Note: the PDK is modified. The flow below ran on ASAP7 with modified .lib files, in which the cells' delays, pin capacitances and power were randomly rescaled. The results are therefore not those of the original ASAP7. The other PDK files (.lef, .gds, wire RC) are unchanged.

File: src/rtl/multicycle_control.sv
// Multi-cycle sequencer for an RV32I subset (LBU, SB, ADD, SUB, ADDI, LUI,
// BNE, JAL, JALR) driving a shared-memory datapath. One memory port serves
// both instruction fetch and data access. The FSM waits on a memory-ready
// handshake and counts retired instructions.
module multicycle_control #(
  parameter int CNT_W = 32
) (
  input  logic             clk,
  input  logic             rst,
  input  logic [6:0]       op,
  input  logic [2:0]       funct3,
  input  logic [6:0]       funct7,
  input  logic             Zero,
  input  logic             mem_ready,
  output logic             AdrSrc,
  output logic             MemRead,
  output logic             MemWrite,
  output logic [2:0]       MemSrc,
  output logic             IRWrite,
  output logic             PCWrite,
  output logic [1:0]       PCSrc,
  output logic [2:0]       ALUControl,
  output logic             ALUSrc,
  output logic [2:0]       ImmSrc,
  output logic             RegWrite,
  output logic [1:0]       RegWSrc,
  output logic             halted,
  output logic [CNT_W-1:0] instret
);

  localparam logic [6:0] OP_LOAD   = 7'b0000011;
  localparam logic [6:0] OP_STORE  = 7'b0100011;
  localparam logic [6:0] OP_OPIMM  = 7'b0010011;
  localparam logic [6:0] OP_OP     = 7'b0110011;
  localparam logic [6:0] OP_LUI    = 7'b0110111;
  localparam logic [6:0] OP_BRANCH = 7'b1100011;
  localparam logic [6:0] OP_JAL    = 7'b1101111;
  localparam logic [6:0] OP_JALR   = 7'b1100111;

  typedef enum logic [2:0] {FETCH, DECODE, EXEC, MEM, WB, HALT} state_t;

  state_t     state, nxt;
  logic       legal, is_sub;
  logic [2:0] imm_dec;
  logic       adr, mr, mw, irw, pcw, rw, asrc;
  logic [1:0] pcs, rws;
  logic [2:0] aluc, imm;

  assign legal = (op == OP_LOAD)  || (op == OP_STORE)  || (op == OP_OPIMM) ||
                 (op == OP_OP)    || (op == OP_LUI)    || (op == OP_BRANCH) ||
                 (op == OP_JAL)   || (op == OP_JALR);
  // Only register-register OP may subtract; ADDI's upper immediate bits
  // alias funct7 and must never select sub.
  assign is_sub = (op == OP_OP) && (funct7 == 7'b0100000);

  // Immediate format follows the opcode; it stays valid through WB so the
  // PC+Imm adder sees the right immediate at the JAL update edge.
  always_comb begin
    imm_dec = 3'd0;
    case (op)
      OP_STORE:  imm_dec = 3'd2;
      OP_BRANCH: imm_dec = 3'd1;
      OP_JAL:    imm_dec = 3'd3;
      OP_LUI:    imm_dec = 3'd4;
      default:   imm_dec = 3'd0;
    endcase
  end

  // State register; reset always restarts at FETCH.
  always_ff @(posedge clk or posedge rst) begin
    if (rst) state <= FETCH;
    else     state <= nxt;
  end

  // Next-state and Moore-decoded control (PCSrc in EXEC also uses Zero).
  always_comb begin
    nxt  = state;
    adr  = 1'b0;
    mr   = 1'b0;
    mw   = 1'b0;
    irw  = 1'b0;
    pcw  = 1'b0;
    rw   = 1'b0;
    pcs  = 2'b00;
    rws  = 2'b00;
    aluc = 3'b000;
    asrc = 1'b0;
    imm  = (state == FETCH || state == HALT) ? 3'd0 : imm_dec;
    case (state)
      FETCH: begin
        mr = 1'b1;
        if (mem_ready) begin
          irw = 1'b1;
          nxt = DECODE;
        end
      end
      DECODE: nxt = legal ? EXEC : HALT;
      EXEC: begin
        nxt = WB;
        case (op)
          OP_OP:    aluc = is_sub ? 3'b001 : 3'b000;
          OP_OPIMM: asrc = 1'b1;
          OP_LUI: begin
            aluc = 3'b010;
            asrc = 1'b1;
          end
          OP_LOAD, OP_STORE: begin
            asrc = 1'b1;
            nxt  = MEM;
          end
          OP_BRANCH: begin
            aluc = 3'b001;
            pcw  = 1'b1;
            pcs  = Zero ? 2'b00 : 2'b01;
            nxt  = FETCH;
          end
          OP_JALR:  asrc = 1'b1;
          default:  ;
        endcase
      end
      MEM: begin
        adr = 1'b1;
        mr  = (op == OP_LOAD);
        mw  = (op == OP_STORE);
        if (mem_ready) begin
          if (op == OP_STORE) begin
            pcw = 1'b1;
            nxt = FETCH;
          end else begin
            nxt = WB;
          end
        end
      end
      WB: begin
        rw  = 1'b1;
        pcw = 1'b1;
        nxt = FETCH;
        if (op == OP_LOAD)                       rws = 2'b01;
        else if (op == OP_JAL || op == OP_JALR)  rws = 2'b10;
        if (op == OP_JAL)       pcs = 2'b01;
        else if (op == OP_JALR) pcs = 2'b10;
      end
      HALT:    nxt = HALT;
      default: nxt = FETCH;
    endcase
  end

  // Strobes are forced low combinationally while reset is held so a reset
  // landing mid-access drops the memory request at once.
  assign AdrSrc     = adr;
  assign MemRead    = mr  & ~rst;
  assign MemWrite   = mw  & ~rst;
  assign IRWrite    = irw & ~rst;
  assign PCWrite    = pcw & ~rst;
  assign RegWrite   = rw  & ~rst;
  assign halted     = (state == HALT) & ~rst;
  assign PCSrc      = pcs;
  assign RegWSrc    = rws;
  assign ALUControl = aluc;
  assign ALUSrc     = asrc;
  assign ImmSrc     = imm;
  assign MemSrc     = funct3;

  // Retired-instruction counter: one tick per PC update, wraps naturally.
  always_ff @(posedge clk or posedge rst) begin
    if (rst)          instret <= '0;
    else if (PCWrite) instret <= instret + CNT_W'(1);
  end

endmodule

File: config.mk
export PLATFORM = asap7
export DESIGN_NAME = multicycle_control
export DESIGN_NICKNAME = d
export VERILOG_FILES = /design/src/rtl/multicycle_control.sv
export SDC_FILE = /design/constraint.sdc
export NUM_CORES = 1
export LEC_CHECK = 0
export ABC_AREA = 1
export BC_NLDM_LIB_FILES = /design/modified/asap7sc7p5t_AO_RVT_FF_nldm_211120.lib /design/modified/asap7sc7p5t_INVBUF_RVT_FF_nldm_220122.lib /design/modified/asap7sc7p5t_OA_RVT_FF_nldm_211120.lib /design/modified/asap7sc7p5t_SIMPLE_RVT_FF_nldm_211120.lib /design/modified/asap7sc7p5t_SEQ_RVT_FF_nldm_220123.lib
export BUFFER_PORTS_ARGS = -buffer_cell BUFx4_ASAP7_75t_R
export CORE_UTILIZATION = 25
export CORNER = BC
export CTS_CLUSTER_SIZE = 10
export DETAILED_ROUTE_END_ITERATION = 16
export GPL_TIMING_DRIVEN = 0
export PLACE_DENSITY = 0.49
export SLEW_MARGIN = 20
export SYNTH_ARGS = -nofsm -noshare
export SYNTH_HDL_FRONTEND = slang
export SYNTH_SLANG_ARGS = --single-unit
File: constraint.sdc
# times in ps, capacitances in fF
create_clock -name clk -period 405 [get_ports clk]
set_input_delay 81 -clock clk [delete_from_list [all_inputs] [get_ports clk]]
set_output_delay 81 -clock clk [all_outputs]
set_load 2 [all_outputs]
File: asap7_excerpts/config.mk
# Some lines of asap7/config.mk
# The design's config.mk overrides what is set with ?=.
export DONT_USE_CELLS          = *x1p*_ASAP7* *xp*_ASAP7*
export DONT_USE_CELLS          += SDF* ICG*
export IO_PLACER_H             ?= M4
export IO_PLACER_V             ?= M5
export MIN_ROUTING_LAYER       ?= M2
export MIN_CLK_ROUTING_LAYER   ?= M4
export MAX_ROUTING_LAYER       ?= M7
File: asap7_excerpts/tech.lef
# Some lines of asap7/lef/asap7_tech_1x_201209.lef
LAYER M2
  TYPE ROUTING ;
  DIRECTION HORIZONTAL ;
  WIDTH 0.018 ;
  PITCH 0.045 0.036 ;
END M2
LAYER M3
  TYPE ROUTING ;
  DIRECTION VERTICAL ;
  PITCH 0.036 ;
  WIDTH 0.018 ;
END M3
LAYER M4
  TYPE ROUTING ;
  DIRECTION HORIZONTAL ;
  PITCH 0.048 ;
  WIDTH 0.024 ;
END M4
LAYER M5
  TYPE ROUTING ;
  DIRECTION VERTICAL ;
  PITCH 0.048 ;
  WIDTH 0.024 ;
END M5
LAYER M6
  TYPE ROUTING ;
  DIRECTION HORIZONTAL ;
  PITCH 0.064 ;
  WIDTH 0.032 ;
END M6
LAYER M7
  TYPE ROUTING ;
  DIRECTION VERTICAL ;
  PITCH 0.064 ;
  WIDTH 0.032 ;
  TYPE ROUTING ;
  DIRECTION VERTICAL ;
END M7
# Some lines of asap7/lef/asap7sc7p5t_28_R_1x_220121a.lef
SITE asap7sc7p5t
  CLASS CORE ;
  SIZE 0.054 BY 0.270 ;
END asap7sc7p5t
File: asap7_excerpts/setRC.tcl
# Some lines of asap7/setRC.tcl
# Resistance in kohm and capacitance in fF, per um of wire. Final timing uses extracted values instead.
set_layer_rc -layer M2 -resistance 4.62311E-02 -capacitance 1.84542E-01
set_layer_rc -layer M3 -resistance 3.63251E-02 -capacitance 1.53955E-01
set_layer_rc -layer M4 -resistance 2.03083E-02 -capacitance 1.89434E-01
set_layer_rc -layer M5 -resistance 1.93005E-02 -capacitance 1.71593E-01
set_layer_rc -layer M6 -resistance 1.18619E-02 -capacitance 1.76146E-01
set_layer_rc -layer M7 -resistance 1.25311E-02 -capacitance 1.47030E-01
set_wire_rc -signal -resistance 3.23151E-02 -capacitance 1.73323E-01
set_wire_rc -clock -resistance 5.13971E-02 -capacitance 1.44549E-01
File: asap7_excerpts/modified/cells.lib
/* modified .lib (not the original values) */
/* An excerpt, not the whole library; the values are the modified ones that the flow read. Cells:
   for some kinds of gate, the type with the most instances after synthesis of the first run. It
   also covers part of the worst setup path after synthesis of the first run. Delay tables are given
   for some arcs of that path, cut to the rows and columns near its slews and loads. Further tables
   are examples, with their first few index points only. Units and nominal conditions, the same in
   each file, are given once. Other cells, attributes and tables are omitted. */
/* /design/modified/asap7sc7p5t_AO_RVT_FF_nldm_211120.lib (modified) */
library (asap7sc7p5t_AO_RVT_FF_nldm_211120) {
  delay_model : table_lookup;
  capacitive_load_unit (1,ff);
  leakage_power_unit : "1pW";
  time_unit : "1ps";
  voltage_unit : "1V";
  input_threshold_pct_fall : 50;
  input_threshold_pct_rise : 50;
  nom_voltage : 0.77;
  output_threshold_pct_fall : 50;
  output_threshold_pct_rise : 50;
  slew_lower_threshold_pct_fall : 10;
  slew_lower_threshold_pct_rise : 10;
  slew_upper_threshold_pct_fall : 90;
  slew_upper_threshold_pct_rise : 90;
  lu_table_template (delay_template_7x7_x1) {
    variable_1 : input_net_transition;
    variable_2 : total_output_net_capacitance;
  }
  cell (AO21x1_ASAP7_75t_R) {
    area : 0.08748;
    leakage_power () {
      value : 96.7778;
    }
    pin (Y) {
      direction : output;
      function : "(A1 * A2) + (B)";
      timing () {
        related_pin : "A1";
        timing_sense : positive_unate;
        timing_type : combinational;
        cell_rise (delay_template_7x7_x1) {
          index_1 ("5, 10, 20");
          index_2 ("0.72, 1.44");
          values ( \
            "7.62941, 9.03687", \
            "8.17265, 9.58241", \
            "9.07209, 10.5076" \
          );
        }
      }
    }
    pin (A1) {
      direction : input;
      capacitance : 0.78121;
    }
    pin (A2) {
      direction : input;
      capacitance : 0.799058;
    }
    pin (B) {
      direction : input;
      capacitance : 0.799423;
    }
  }
}
/* /design/modified/asap7sc7p5t_INVBUF_RVT_FF_nldm_220122.lib (modified) */
library (asap7sc7p5t_INVBUF_RVT_FF_nldm_211120) {
  lu_table_template (delay_template_7x7_x1) {
    variable_1 : input_net_transition;
    variable_2 : total_output_net_capacitance;
  }
  cell (BUFx2_ASAP7_75t_R) {
    area : 0.0729;
    leakage_power () {
      value : 50.4476;
    }
    pin (Y) {
      direction : output;
      function : "A";
    }
    pin (A) {
      direction : input;
      capacitance : 0.796318;
    }
  }
  cell (BUFx4f_ASAP7_75t_R) {
    area : 0.11664;
    pin (Y) {
      direction : output;
      function : "A";
      timing () {
        related_pin : "A";
        timing_sense : positive_unate;
        timing_type : combinational;
        cell_rise (delay_template_7x7_x1) {
          index_1 ("20, 40");
          index_2 ("11.52, 23.04");
          values ( \
            "13.976, 18.7266", \
            "16.2273, 20.9952" \
          );
        }
      }
    }
    pin (A) {
      direction : input;
      capacitance : 1.50413;
    }
  }
  cell (INVx1_ASAP7_75t_R) {
    area : 0.04374;
    leakage_power () {
      value : 36.8563;
    }
    pin (Y) {
      direction : output;
      function : "!A";
      timing () {
        related_pin : "A";
        timing_sense : negative_unate;
        timing_type : combinational;
        cell_rise (delay_template_7x7_x1) {
          index_1 ("10, 20");
          index_2 ("1.44, 2.88, 5.76");
          values ( \
            "7.2811, 10.4482, 16.7559", \
            "9.59032, 13.3417, 19.6527" \
          );
        }
      }
    }
    pin (A) {
      direction : input;
      capacitance : 0.813622;
    }
  }
  cell (INVx3_ASAP7_75t_R) {
    area : 0.0729;
    pin (Y) {
      direction : output;
      function : "!A";
      timing () {
        related_pin : "A";
        timing_sense : negative_unate;
        timing_type : combinational;
        cell_rise (delay_template_7x7_x1) {
          index_1 ("5, 10");
          index_2 ("23.04, 46.08");
          values ( \
            "19.523, 36.3524", \
            "20.8826, 37.7595" \
          );
        }
      }
    }
    pin (A) {
      direction : input;
      capacitance : 2.33175;
    }
  }
}
/* /design/modified/asap7sc7p5t_OA_RVT_FF_nldm_211120.lib (modified) */
library (asap7sc7p5t_OA_RVT_FF_nldm_211120) {
  lu_table_template (delay_template_7x7_x1) {
    variable_1 : input_net_transition;
    variable_2 : total_output_net_capacitance;
  }
  cell (OAI21x1_ASAP7_75t_R) {
    area : 0.11664;
    leakage_power () {
      value : 53.1133;
    }
    pin (Y) {
      direction : output;
      function : "(!A1 * !A2) + (!B)";
      timing () {
        related_pin : "A1";
        timing_sense : negative_unate;
        timing_type : combinational;
        cell_rise (delay_template_7x7_x1) {
          index_1 ("5, 10");
          index_2 ("0.72, 1.44, 2.88");
          values ( \
            "6.93793, 8.68144, 12.0548", \
            "8.30786, 10.024, 13.4077" \
          );
        }
      }
    }
    pin (A1) {
      direction : input;
      capacitance : 1.47466;
    }
    pin (A2) {
      direction : input;
      capacitance : 1.28391;
    }
    pin (B) {
      direction : input;
      capacitance : 1.64088;
    }
  }
}
/* /design/modified/asap7sc7p5t_SIMPLE_RVT_FF_nldm_211120.lib (modified) */
library (asap7sc7p5t_SIMPLE_RVT_FF_nldm_250407) {
  lu_table_template (delay_template_7x7) {
    variable_1 : input_net_transition;
    variable_2 : total_output_net_capacitance;
  }
  power_lut_template (power_template_7x7) {
    variable_1 : input_transition_time;
    variable_2 : total_output_net_capacitance;
  }
  cell (AND2x2_ASAP7_75t_R) {
    area : 0.08748;
    cell_leakage_power : 83.1644;
    leakage_power () {
      value : 83.1644;
    }
    pin (Y) {
      direction : output;
      function : "(A * B)";
      timing () {
        related_pin : "A";
        timing_sense : positive_unate;
        timing_type : combinational;
        cell_rise (delay_template_7x7) {
          index_1 ("5, 10");
          index_2 ("1.44, 2.88, 5.76");
          values ( \
            "11.4346, 13.3926, 16.7701", \
            "12.1979, 14.154, 17.527" \
          );
        }
      }
    }
    pin (A) {
      direction : input;
      capacitance : 0.780427;
    }
    pin (B) {
      direction : input;
      capacitance : 0.796275;
    }
  }
  cell (NAND2x1_ASAP7_75t_R) {
    area : 0.08748;
    cell_leakage_power : 72.2926;
    leakage_power () {
      value : 72.2926;
    }
    pin (Y) {
      direction : output;
      function : "(!A) + (!B)";
      timing () {
        related_pin : "B";
        timing_sense : negative_unate;
        timing_type : combinational;
        cell_fall (delay_template_7x7) {
          index_1 ("40, 80, 160");
          index_2 ("0.72, 1.44, 2.88");
          values ( \
            "4.86748, 6.63007, 9.39087", \
            "5.6659, 7.94297, 11.6459", \
            "6.09331, 9.1597, 14.0471" \
          );
        }
      }
      internal_power () {
        related_pin : "B";
        rise_power (power_template_7x7) {
          index_1 ("5, 10, 20");
          index_2 ("0.72, 1.44");
          values ( \
            "0.282301, 0.308647", \
            "0.257475, 0.280333", \
            "0.248699, 0.262373" \
          );
        }
      }
    }
    pin (A) {
      direction : input;
      capacitance : 1.34872;
    }
    pin (B) {
      direction : input;
      capacitance : 1.35069;
    }
  }
  cell (NAND2x2_ASAP7_75t_R) {
    area : 0.1458;
    pin (Y) {
      direction : output;
      function : "(!A) + (!B)";
      timing () {
        related_pin : "A";
        timing_sense : negative_unate;
        timing_type : combinational;
        cell_rise (delay_template_7x7) {
          index_1 ("10, 20, 40");
          index_2 ("11.52, 23.04");
          values ( \
            "12.4437, 20.7107", \
            "14.3181, 22.6011", \
            "18.0992, 26.3952" \
          );
        }
      }
    }
    pin (A) {
      direction : input;
      capacitance : 2.62386;
    }
    pin (B) {
      direction : input;
      capacitance : 2.7772;
    }
  }
  cell (NAND3x2_ASAP7_75t_R) {
    area : 0.2916;
    pin (Y) {
      direction : output;
      function : "(!A) + (!B) + (!C)";
      timing () {
        related_pin : "C";
        timing_sense : negative_unate;
        timing_type : combinational;
        cell_fall (delay_template_7x7) {
          index_1 ("10, 20");
          index_2 ("2.88, 5.76, 11.52");
          values ( \
            "5.05727, 6.64292, 9.75445", \
            "5.65207, 7.3561, 10.5407" \
          );
        }
      }
    }
    pin (A) {
      direction : input;
      capacitance : 3.61387;
    }
    pin (B) {
      direction : input;
      capacitance : 3.52617;
    }
    pin (C) {
      direction : input;
      capacitance : 3.27163;
    }
  }
  cell (NOR2x1_ASAP7_75t_R) {
    area : 0.08748;
    cell_leakage_power : 42.6618;
    leakage_power () {
      value : 42.6618;
    }
    pin (Y) {
      direction : output;
      function : "(!A * !B)";
      timing () {
        related_pin : "A";
        timing_sense : negative_unate;
        timing_type : combinational;
        cell_rise (delay_template_7x7) {
          index_1 ("5, 10, 20");
          index_2 ("0.72, 1.44, 2.88");
          values ( \
            "6.79579, 8.68784, 12.3885", \
            "8.01646, 9.9689, 13.688", \
            "9.58907, 11.9169, 16.0495" \
          );
        }
      }
      internal_power () {
        related_pin : "B";
        rise_power (power_template_7x7) {
          index_1 ("5, 10, 20");
          index_2 ("0.72, 1.44, 2.88");
          values ( \
            "0.664366, 0.679719, 0.692068", \
            "0.647295, 0.660028, 0.676808", \
            "0.644279, 0.650739, 0.661441" \
          );
        }
      }
    }
    pin (A) {
      direction : input;
      capacitance : 1.1766;
    }
    pin (B) {
      direction : input;
      capacitance : 1.19253;
    }
  }
  cell (OR3x1_ASAP7_75t_R) {
    area : 0.08748;
    cell_leakage_power : 85.9119;
    leakage_power () {
      value : 85.9119;
    }
    pin (Y) {
      direction : output;
      function : "(A) + (B) + (C)";
      timing () {
        related_pin : "A";
        timing_sense : positive_unate;
        timing_type : combinational;
        cell_rise (delay_template_7x7) {
          index_1 ("5, 10");
          index_2 ("0.72, 1.44");
          values ( \
            "9.98553, 12.0661", \
            "11.3922, 13.4754" \
          );
        }
      }
    }
    pin (A) {
      direction : input;
      capacitance : 0.712528;
    }
    pin (B) {
      direction : input;
      capacitance : 0.668374;
    }
    pin (C) {
      direction : input;
      capacitance : 0.704432;
    }
  }
  cell (TIEHIx1_ASAP7_75t_R) {
    area : 0.04374;
    cell_leakage_power : 0.648635;
    leakage_power () {
      value : 0.648635;
    }
    pin (H) {
      direction : output;
      function : "1";
    }
  }
  cell (XOR2x2_ASAP7_75t_R) {
    area : 0.16038;
    cell_leakage_power : 88.3232;
    leakage_power () {
      value : 88.3232;
    }
    pin (Y) {
      direction : output;
      function : "(A * !B) + (!A * B)";
      timing () {
        related_pin : "A";
        timing_sense : non_unate;
        timing_type : combinational;
        cell_rise (delay_template_7x7) {
          index_1 ("5, 10, 20");
          index_2 ("1.44, 2.88, 5.76");
          values ( \
            "21.3585, 23.7489, 27.8181", \
            "22.7152, 25.1094, 29.1778", \
            "25.0748, 27.471, 31.5419" \
          );
        }
      }
    }
    pin (A) {
      direction : input;
      capacitance : 1.13524;
    }
    pin (B) {
      direction : input;
      capacitance : 1.23318;
    }
  }
}
/* /design/modified/asap7sc7p5t_SEQ_RVT_FF_nldm_220123.lib (modified) */
library (asap7sc7p5t_SEQ_RVT_FF_nldm_220123) {
  lu_table_template (delay_template_7x7) {
    variable_1 : input_net_transition;
    variable_2 : total_output_net_capacitance;
  }
  power_lut_template (passive_power_template_7x1) {
    variable_1 : input_transition_time;
  }
  cell (DFFASRHQNx1_ASAP7_75t_R) {
    area : 0.37908;
    leakage_power () {
      value : 207.831;
    }
    pin (QN) {
      direction : output;
      function : "IQN";
      timing () {
        related_pin : "CLK";
        timing_sense : non_unate;
        timing_type : rising_edge;
        cell_rise (delay_template_7x7) {
          index_1 ("5, 10, 20");
          index_2 ("0.72, 1.44");
          values ( \
            "32.1412, 35.2139", \
            "33.4593, 36.5409", \
            "35.8151, 38.897" \
          );
        }
      }
    }
    pin (CLK) {
      direction : input;
      capacitance : 0.558499;
      internal_power () {
        when : "(!D * !RESETN * !SETN * !QN)";
        rise_power (passive_power_template_7x1) {
          index_1 ("5, 10, 20");
          values ( \
            "0.210735, 0.207686, 0.204732" \
          );
        }
      }
    }
    pin (D) {
      direction : input;
      capacitance : 0.692006;
    }
    pin (RESETN) {
      direction : input;
      capacitance : 0.891229;
    }
    pin (SETN) {
      direction : input;
      capacitance : 1.29255;
    }
    ff (IQN,IQNN) {
      clear : "!SETN";
      clocked_on : "CLK";
      next_state : "!D";
      preset : "!RESETN";
    }
  }
}
The following results are with the modified .lib, not the original.
== The excerpt's cells in the synthesized netlist of the first run ==
Instances and area
  NAND2x1: number 80, area 6.998 um^2
  INVx1: number 73, area 3.193 um^2
  NOR2x1: number 37, area 3.237 um^2
  DFFASRHQNx1: number 35, area 13.268 um^2
  XOR2x2: number 15, area 2.406 um^2
  AO21x1: number 12, area 1.050 um^2
  NAND2x2: number 9, area 1.312 um^2
  AND2x2: number 9, area 0.787 um^2
  OR3x1: number 4, area 0.350 um^2
  BUFx2: number 4, area 0.292 um^2
  INVx3: number 3, area 0.219 um^2
  NAND3x2: number 2, area 0.583 um^2
  OAI21x1: number 2, area 0.233 um^2
  BUFx4f: number 1, area 0.117 um^2
  TIEHIx1: number 1, area 0.044 um^2
  other types (22): number 85, area 10.775 um^2
  all cells: number 372, area 44.863 um^2

== Cell delays on the worst setup path before layout of the first run ==
No wires, ideal clock.
Start of the path
  kind: input to output
  input arrival: 81.0 ps
Arcs
  INVx3: arc A -> Y, edges fall -> rise, input transition 0.0 ps, output load 38.08 fF, cell delay 29.1 ps, output arrival 110.1 ps
  NAND2x1: arc B -> Y, edges rise -> fall, input transition 64.6 ps, output load 1.99 fF, cell delay 8.7 ps, output arrival 118.8 ps
  INVx1: arc A -> Y, edges fall -> rise, input transition 12.2 ps, output load 3.27 fF, cell delay 11.9 ps, output arrival 130.8 ps
  NAND3x2: arc C -> Y, edges rise -> fall, input transition 18.2 ps, output load 8.91 fF, cell delay 9.0 ps, output arrival 139.7 ps
  NAND2x2: arc A -> Y, edges fall -> rise, input transition 14.5 ps, output load 16.44 fF, cell delay 16.8 ps, output arrival 156.6 ps
  BUFx4f: arc A -> Y, edges rise -> rise, input transition 29.6 ps, output load 12.62 fF, cell delay 15.5 ps, output arrival 172.1 ps
End of the path
  data arrival time: 172.1 ps
  required time: 324.0 ps
  slack: 151.9 ps

The following results are with the modified .lib, not the original.
==> run metrics, run 1 <==
outcome complete, no violations; # DRC 0; Initial DRC Count 14; overall routing resource usage slightly below 5%; Critical R2R Capture instret[29]; YS warnings 1; Worst path slowest cell INVx3; Die H about 15 µm; synthesized cell area roughly 45 µm²; sum of buffers and inverters on the critical path 5; count leader, synth NAND2x1; Final GP Congestion approximately 0.53; Final Hold Slack 35.4 ps; critical path arrival 211 ps; # rows 49; endpoints failing setup 0; chip width 15.4 µm; ANT cells 0; Worst EP required 324 ps; startpoint types input pin; share of cells above drive strength 1 between 30% and 40%; Most used DFF post-synth DFFASRHQNx1; Comb power frac between 50% and 60%; Post-CTS Hold Fix Bufs 0; largest fanout on the critical path 40; Seq pwr share between 20% and 30%; synthesis-to-finish area growth 27.0%; synth cell count leaders NAND2x1 (80), INVx1 (73), NOR2x1 (37); number of synthesized register bits 35; Synth top area share 29.6%; post-cts sizing count 0; minimum clock period between 200 and 300 ps; max-slew violations 0; DRT Pass-1 Iters 3; Psw 0.262 mW; IO Port Bufs around 70; CTS tree done; async set-or-reset flop fraction in the synthesized netlist between 90% and 100%; M4 wire len ~55 µm; Peak Freq 3430 MHz; power per cell area 8960 mW/mm²; vias in the first global route 3,049; Sw Ratio 51.3%; WS Path Type in -> out; dpl hpwl 760 µm; hold wc startpoint instret[6]; cells after synthesis about 370; fin util approximately a third; clock power share 18.1%; via/cell ratio roughly 5.4; largest net degree at the start of global routing 41; Num Clock Sinks 35; Rel. slew slack 69.8%; max incr delay on CP ~31 ps; synth top area cells DFFASRHQNx1 (30%), NAND2x1 (16%), NAND3x1 (10%); xor/xnor cell area share of the yosys netlist about 7%; crit path capture type output pin; M3 WL roughly 440 µm; crit-path leading delay family buffers and inverters; Die Area 237 µm²; hold crit path type reg -> reg; Adder-Cell Fraction of Synth Area 0%; Post-Route Setup TNS 0 ps; clock root buffer BUFx4; WL final approximately 940 µm; Syn Area/Cell 0.121 µm²; uppermost layer routed M5; largest family of logic cells by synthesized area simple AND/OR/NAND/NOR gates; core outline area between 150 and 200 µm²; leakage 31.3 nW; Synth area leader DFFASRHQNx1; dpl ws around 110 ps; Post-DRT Antenna Nets 0; Int Pwr approximately 0.25 mW; distinct cell type count after synthesis 37; # fillers approximately 900; Initial Util 25.4%; simple-gate portion of the synthesized area between 40 and 50%; Setup WS post-layout 113 ps; M2 WL between 400 and 500 µm; Total Power approximately 0.51 mW; Nets around 500; postcts setup bufs 0; worst hold endpoint instret[6]; clk slew on worst S/H paths ~11 ps; Seq/Total Area, Yosys a little under 30%; Worst Skew 2.11 ps; DR WL/cell 1.62 µm; Ports 74; detailed-route via count around 3,100; RSZ-0062 raised after global routing false; crit-path most repeated cell BUFx4; largest vdd supply drop approximately 1700 µV; Num CTS Buffers 5; crit path cell chain BUFx4 -> INVx3 -> NAND2x1 -> INVx1 -> NAND3x2 -> NAND2x2 -> BUFx4f -> BUFx4; Fin. Hold Viols 0; final period utilization between 70% and 80%; total of max-cap violations 0; worst slew pin tran ~96 ps; Worst R2R Path Depth 9; first-pass GRT wire length about 1.5 mm; post-synthesis compound-gate area fraction 7.21%; H-tree depth 2; Crit Reg-Reg Startpoint state[0]; reg2reg setup slack approximately 220 ps; hold depth 1; clock network latency to the later pin of the worst-skew pair around 27 ps; Clock Path Buffers 2; total gr overflow 0
[registers in the layout, summed over array words and instances, names as in the netlist]
name     cells
state        3
instret     32
[cell usage in the layout, fill, tap and decap left out, types with 5 or more instances in the layout]
master,n
TIEHIx1,35
AND2x2,9
XOR2x2,15
NAND2x2,9
DFFASRHQNx1,35
NAND3x1,28
INVx2,11
AO21x1,12
BUFx2,5
AOI21x1,6
NOR2x1,37
AND3x1,7
BUFx4,73
NAND2x1,80
AO21x2,5
INVx1,73
[power groups by stage]
stage	clock network, mW	registers, mW	logic, mW
CTS	0.0950	0.127	0.295
finish	0.0923	0.127	0.291
global placement	0	0.128	0.293
global route	0.0989	0.129	0.306
detailed placement	0	0.129	0.294
floorplan	0	0.126	0.229
[metrics by stage]
step,instances,area (µm²)
2_1_floorplan,406,46.3
3_3_place_gp,572,56.1
3_5_place_dp,572,56.1
4_1_cts,580,57.0
5_1_grt,580,57.0
6_report,580,57.0
[cell families (layout without fill, tap and decap cells)]
family                 after synthesis  after routing
AND/OR/NAND/NOR                    188            188
buffers and inverters               98            174
flip-flops                          35             35
AO/OA/AOI/OAI                       30             30
XOR/XNOR                            19             19
other                                2             36
[area by class of cell]
cell class                 count  area, µm²  area share [%]
buffer                         9       1.17            2.05
tap                           98       2.86            5.02
timing repair buffer          68       6.94            12.2
clock buffer                   8      0.816            1.43
multi-input combinational    237       26.1            45.8
tie                           36       1.57            2.76
sequential                    35       13.3            23.3
inverter                      89       4.26            7.47
[worst max path at each step]
| stage | depth (start not counted) | startpoint | endpoint | slack, ps |
|---|---|---|---|---|
| 2_1_floorplan | 6 | rst | PCWrite | 152 |
| 3_3_place_gp | 8 | rst | PCWrite | 110 |
| 3_5_place_dp | 8 | rst | PCWrite | 111 |
| 4_1_cts | 8 | rst | PCWrite | 111 |
| 5_1_grt | 8 | rst | PCWrite | 104 |
| 6_report | 8 | rst | PCWrite | 113 |
[layer usage]
metal | track usage, % | vias up
M1 | - | 1275
M2 | 11.5 | 1680
M3 | 9.65 | 109
M4 | 1.71 | 43
M5 | 1.25 | 0
M6 | 0 | 0
M7 | 0 | -
No activity file was read; power rests on OpenSTA's default activity.
==> run 2, diff against run 1 <==
--- a/config.mk
+++ b/config.mk
@@ -5,7 +5,7 @@
 export SDC_FILE = /design/constraint.sdc
 export NUM_CORES = 1
 export LEC_CHECK = 0
-export ABC_AREA = 1
+export ABC_AREA = 0
 export BC_NLDM_LIB_FILES = /design/modified/asap7sc7p5t_AO_RVT_FF_nldm_211120.lib /design/modified/asap7sc7p5t_INVBUF_RVT_FF_nldm_220122.lib /design/modified/asap7sc7p5t_OA_RVT_FF_nldm_211120.lib /design/modified/asap7sc7p5t_SIMPLE_RVT_FF_nldm_211120.lib /design/modified/asap7sc7p5t_SEQ_RVT_FF_nldm_220123.lib
 export BUFFER_PORTS_ARGS = -buffer_cell BUFx4_ASAP7_75t_R
 export CORE_UTILIZATION = 25
@@ -13,7 +13,7 @@
 export CTS_CLUSTER_SIZE = 10
 export DETAILED_ROUTE_END_ITERATION = 16
 export GPL_TIMING_DRIVEN = 0
-export PLACE_DENSITY = 0.49
+export PLACE_DENSITY = 0.5
 export SLEW_MARGIN = 20
 export SYNTH_ARGS = -nofsm -noshare
 export SYNTH_HDL_FRONTEND = slang
==> constraint.sdc (replaced) <==
# times in ps, capacitances in fF
create_clock -name clk -period 310 [get_ports clk]
set_input_delay 62 -clock clk [delete_from_list [all_inputs] [get_ports clk]]
set_output_delay 62 -clock clk [all_outputs]
set_load 2 [all_outputs]
The following results are with the modified .lib, not the original.
==> run metrics, run 2 <==
worst slew pin tran 207 ps (+111 ps); total gr overflow 0 (unchanged); Syn Area/Cell 0.136 µm² (+13%); most common cell after layout, fill and taps aside BUFx4; endpoints failing setup 0 (unchanged); RSZ-0062 raised after global routing false; Num Clock Sinks 35 (unchanged); synthesized cell area 32.3 µm² (-28%); gr busiest metal M2; core outline area 125 µm² (-29%); final period utilization roughly nine tenths; first-pass GRT wire length 1.15 mm (-24%); dpl hpwl 560 µm (-26%); Post-DRT Antenna Nets 0 (unchanged); largest register by flop count instret; Worst EP required 248 ps (-76 ps); hold crit path type reg -> reg; synth top area cells DFFASRHQNx1 (41%), XNOR2x2 (11%), INVx1 (6.9%); cells after synthesis 237 (-36%); # rows 41 (-16%); critical path arrival 215 ps (+4 ps); clock network latency to the later pin of the worst-skew pair 26 ps (about the same); synth cell count leaders INVx1 (51), DFFASRHQNx1 (35), XNOR2x2 (23); WL final 712 µm (-24%); Rel. slew slack 35.2% (-35 points); Ports 74 (unchanged); vias in the first global route 2,420 (-21%); Clock Path Buffers 2 (unchanged); Critical R2R Capture instret[26]; Nets 367 (-27%); biggest regs instret x32, state x3; post-synthesis compound-gate area fraction 9.63% (+2.4 points); via/cell ratio 5.80 (+8.3%); max FFs per register 32 (unchanged); synthesis-to-finish area growth 35.7%; Initial Util 25.8% (+0.39 points); Fin. Hold Viols 0 (unchanged); number of synthesized register bits 35 (unchanged); Adder-Cell Fraction of Synth Area 0% (unchanged); Seq/Total Area, Yosys 41.1% (+12 points); Num CTS Buffers 5 (unchanged); Synth top area share 41.1% (+12 points); largest family of logic cells by synthesized area simple AND/OR/NAND/NOR gates; dpl cell area 43.1 µm² (-23%); Die Area 178 µm² (-25%); YS warnings 1 (unchanged); Total Power 0.274 mW (-46%); leakage 19.8 nW (-37%); WS Path Type in -> out; count leader, synth INVx1; grt M4 use 2.93% (+1.2 points); simple-gate portion of the synthesized area 24.5% (-20 points); M3 Use GR 9.72% (+0.073 points); share of cells above drive strength 1 38.4% (+7.1 points); most frequent cells in the layout BUFx4 (73), INVx1 (51), DFFASRHQNx1 (35), TIEHIx1 (35), XNOR2x2 (23); Most used DFF post-synth DFFASRHQNx1; Crit Reg-Reg Startpoint instret[7]; IO Port Bufs 68 (unchanged); total of max-cap violations 0 (unchanged); Final GP Congestion 0.493 (-6.1%); Synth area leader DFFASRHQNx1; DRT Pass-1 Iters 4 (+1); clk slew on worst S/H paths 11 ps (about the same); Die H 13.4 µm (-13%); chip width 13.4 µm (-13%); outcome complete, no violations; end point of the critical path IRWrite; # DRC 0 (unchanged); largest fanout on the critical path 36 (-10%); overall routing resource usage 5.02% (+0.073 points); Post-Route Setup TNS 0 ps (unchanged); ANT cells 0 (unchanged); Peak Freq around 3600 MHz; Initial DRC Count 67 (+53); post-route cell area 43.8 µm² (-23%); fin util 35.0% (+2.7 points); # placed instances 421 (-26%); Worst Skew 2.16 ps (+0.0568 ps); async set-or-reset flop fraction in the synthesized netlist 100% (unchanged); reg2reg setup slack 83 ps (-140 ps); post-cts sizing count 0 (unchanged); H-tree depth 2 (unchanged); Post-CTS Hold Fix Bufs 0 (unchanged); max-slew violations 0 (unchanged); startpoint types input pin; detailed-route via count 2,483 (-20%); xor/xnor cell area share of the yosys netlist 14.6% (+7.7 points); distinct cell type count after synthesis 32 (-14%); crit path capture type output pin; postcts setup bufs 0 (unchanged); CTS tree done; M2 Resource Use GR 10.2% (-1.2 points); largest net degree at the start of global routing 37 (-9.8%); minimum clock period around 280 ps; crit path launch rst; largest vdd supply drop 2890 µV (+71%); power per cell area 6270 mW/mm² (-30%); Worst R2R Path Depth 6 (-3); DR WL/cell 1.66 µm (+2.4%); clock root buffer BUFx4; fin cells 428 (-26%)
run 2: cell types whose count changed in the layout (fill, tap and decap cells not counted), sizes merged, moves of 4 or more:
cell	before	now
XOR2	19	1
XNOR2	0	28
OR3	5	20
OA211	1	5
NAND2	89	5
OR5	0	7
AOI21	6	1
NAND3	30	0
INV	89	52
AO21	17	7
OR4	3	20
NOR2	41	6
run 2: worst min path at each step:
stage,start,slack [ps],cells past startpoint,end
5_1_grt,instret[29],38,1,instret[29]
6_report,instret[29],37,1,instret[29]
3_3_place_gp,instret[29],36,1,instret[29]
4_1_cts,instret[29],37,1,instret[29]
2_1_floorplan,instret[29],35,1,instret[29]
3_5_place_dp,instret[29],36,1,instret[29]
run 2: power breakdown:
part           internal, mW  switching [mW]
Combinational        0.0327          0.0373
Sequential           0.0898         0.00923
Clock                0.0435          0.0616
Total                 0.166           0.108
run 2: kinds of logic after synthesis:
family	count (synthesis)
other	2
XOR/XNOR	29
flip-flops	35
AO/OA/AOI/OAI	27
AND/OR/NAND/NOR	82
buffers and inverters	62
run 2: area by class of cell:
type | count | area (µm²)
repair buffers | 68 | 6.94
well taps | 82 | 2.39
clock inverters | 1 | 0.0583
multi-input cells | 138 | 15.7
fillers | 676 | 81.2
clock buffers | 6 | 0.627
tie cells | 36 | 1.57
plain buffers | 11 | 0.948
flip-flops and latches | 35 | 13.3
inverters | 51 | 2.23
run 2: critical path: stages:
cell	delay (ps)
BUFx4	12
INVx1	84
AND5x1	33
BUFx4	12
run 2: stage by stage:
stage	setup WS (ps)	hold WS, ps
after floorplan	76.0	34.8
after global placement	33.8	36.5
after detailed placement	34.4	36.1
after CTS	33.8	36.5
after global routing	23.2	38.1
final	33.1	37.2
run 2: layer usage:
layer / wire length [µm] / up-vias
M1: - / 965
M2: 270 / 1346
M3: 336 / 138
M4: 79 / 34
M5: 26 / 0
M6: 0 / 0
M7: 0 / -
==> run 3, diff against run 2 <==
--- a/config.mk
+++ b/config.mk
@@ -13,7 +13,7 @@
 export CTS_CLUSTER_SIZE = 10
 export DETAILED_ROUTE_END_ITERATION = 16
 export GPL_TIMING_DRIVEN = 0
-export PLACE_DENSITY = 0.5
+export PLACE_DENSITY = 0.51
 export SLEW_MARGIN = 20
 export SYNTH_ARGS = -nofsm -noshare
 export SYNTH_HDL_FRONTEND = slang
==> constraint.sdc (replaced) <==
# times in ps, capacitances in fF
create_clock -name clk -period 230 [get_ports clk]
set_input_delay 46 -clock clk [delete_from_list [all_inputs] [get_ports clk]]
set_output_delay 46 -clock clk [all_outputs]
set_load 2 [all_outputs]
The following results are with the modified .lib, not the original.
==> run metrics, run 3 (synthesis results as in run 2) <==
hold crit path type reg -> reg; Post-DRT Antenna Nets 0 (unchanged); minimum clock period 226 ps; fin cells 435 (+1.6%); power per cell area 8680 mW/mm² (+38%); WL final 721 µm (+1.3%); Final GP Congestion 0.518 (+5.0%); biggest regs instret x32, state x3; WS Path Type in -> out; worst slew pin tran 107 ps (-101 ps); Fin. Hold Viols 0 (unchanged); Comb power frac 24.6% (-0.9 points); outcome complete, no violations; largest net degree at the start of global routing 37 (unchanged); Peak Freq about 4400 MHz; total gr overflow 0 (unchanged); max FFs per register 32 (unchanged); Num Clock Sinks 35 (unchanged); ANT cells 0 (unchanged); overall routing resource usage 5.02% (about the same); # DRC 0 (unchanged); M2 WL 289 µm (+7.0%); M4 wire len 79 µm (unchanged); clock network latency to the later pin of the worst-skew pair 26 ps (about the same); M3 WL 325 µm (-3.3%); clock power share 40.9% (+2.6 points); crit path capture type output pin; Nets 373 (+1.6%); total of max-cap violations 0 (unchanged); largest register by flop count instret; # fillers 641 (-5.2%); Die H 13.4 µm (unchanged); Seq pwr share 34.6% (-1.5 points); CTS tree done; Worst EP required 184 ps (-64 ps); Ports 74 (unchanged); Int Pwr 0.239 mW (+44%); DRT Pass-1 Iters 3 (-1); Clock Path Buffers 2 (unchanged); clk slew on worst S/H paths 11 ps (about the same); IO Port Bufs 68 (unchanged); clock root buffer BUFx4; RSZ-0062 raised after global routing false; H-tree depth 2 (unchanged); startpoint types input pin; # placed instances 421 (unchanged); Psw 0.147 mW (+36%); # rows 41 (unchanged); dpl hpwl 562 µm (+0.32%); detailed-route via count 2,498 (+0.60%); Rel. slew slack 66.7% (+32 points); DR WL/cell 1.66 µm (-0.37%); critical path arrival 180 ps (-35 ps); Initial DRC Count 28 (-58%); Sw Ratio 38.1% (-1.4 points); final period utilization a little over nine tenths; leakage 20.4 nW (+3.1%); most common cell after layout, fill and taps aside BUFx4; max-slew violations 0 (unchanged); vias in the first global route 2,376 (-1.8%); first-pass GRT wire length 1.16 mm (+0.52%); largest vdd supply drop 5100 µV (+77%); Die Area 178 µm² (unchanged); Num CTS Buffers 5 (unchanged); Initial Util 25.8% (unchanged); largest fanout on the critical path 7 (-81%); uppermost layer routed M5; most frequent cells in the layout BUFx4 (73), INVx1 (49), DFFASRHQNx1 (35), TIEHIx1 (35), XNOR2x2 (23); Total Power 0.386 mW (+41%); chip width 13.4 µm (unchanged); core outline area 125 µm² (unchanged); Worst Skew 1.70 ps (-0.460 ps); endpoints failing setup 0 (unchanged); synthesis-to-finish area growth 37.8%; share of cells above drive strength 1 40.5% (+2.1 points); via/cell ratio 5.74 (-1.0%)
[run 3: worst max-delay path, stage by stage]
cell and delay [ps]:
BUFx4 12, OR3x2 28, OR4x1 28, OR3x2 31, AND2x2 16, INVx1 6
BUFx4 11
[run 3: metrics by stage]
stage | setup WS, ps | hold slack (ps) | setup TNS, ps | instance area (µm²) | utilization [%]
after CTS | 0.850 | 37.7 | 0 | 44.2 | 35.3
final | 4.15 | 37.7 | 0 | 44.5 | 35.6
after global routing | 0.0781 | 39.0 | 0 | 44.5 | 35.6
after floorplan | 14.1 | 34.8 | 0 | 33.7 | -
after detailed placement | -11.8 | 37.3 | -59.1 | 43.1 | 34.5
after global placement | -12.8 | 37.0 | -60.4 | 43.1 | 34.5
[run 3: repair_timing]
action | 4_1_cts | 5_1_grt
endpoints found under the setup margin | 2 | 7
resized for setup | 1 | 2
hold buffers | 0 | 0
pin swaps | 0 | 3
setup buffers | 3 | 3
[run 3: routing by layer]
layer	track usage, %	vias to the layer above
M1	-	978
M2	10.9	1368
M3	9.04	117
M4	3.18	35
M5	1.79	0
M6	0	0
M7	0	-
[run 3: cell type report]
| type | count | area, µm² | share of cell area [%] |
|---|---|---|---|
| tie cells | 36 | 1.57 | 3.54 |
| clock buffers | 8 | 0.816 | 1.84 |
| well taps | 82 | 2.39 | 5.38 |
| inverters | 51 | 2.26 | 5.08 |
| plain buffers | 11 | 0.948 | 2.13 |
| flip-flops and latches | 35 | 13.3 | 29.8 |
| repair buffers | 74 | 7.46 | 16.8 |
| multi-input cells | 138 | 15.7 | 35.4 |
[run 3: worst paths after layout]
check	from	to	slack, ps	cells after the start
max	op[2]	PCWrite	4	7
min	instret[31]	instret[31]	38	2
max reg2reg	instret[7]	instret[29]	9	7
min reg2reg	instret[31]	instret[31]	38	2
max in group asynchronous	rst	instret[9]	161	2
min in group asynchronous	rst	instret[0]	47	2
[run 3: power by group through the flow]
stage / sequential (mW) / clock [mW] / combinational, mW
2_1_floorplan: 0.134 / 0 / 0.0565
3_3_place_gp: 0.136 / 0 / 0.0950
3_5_place_dp: 0.136 / 0 / 0.0952
4_1_cts: 0.134 / 0.161 / 0.0955
5_1_grt: 0.134 / 0.170 / 0.100
6_report: 0.133 / 0.158 / 0.0948
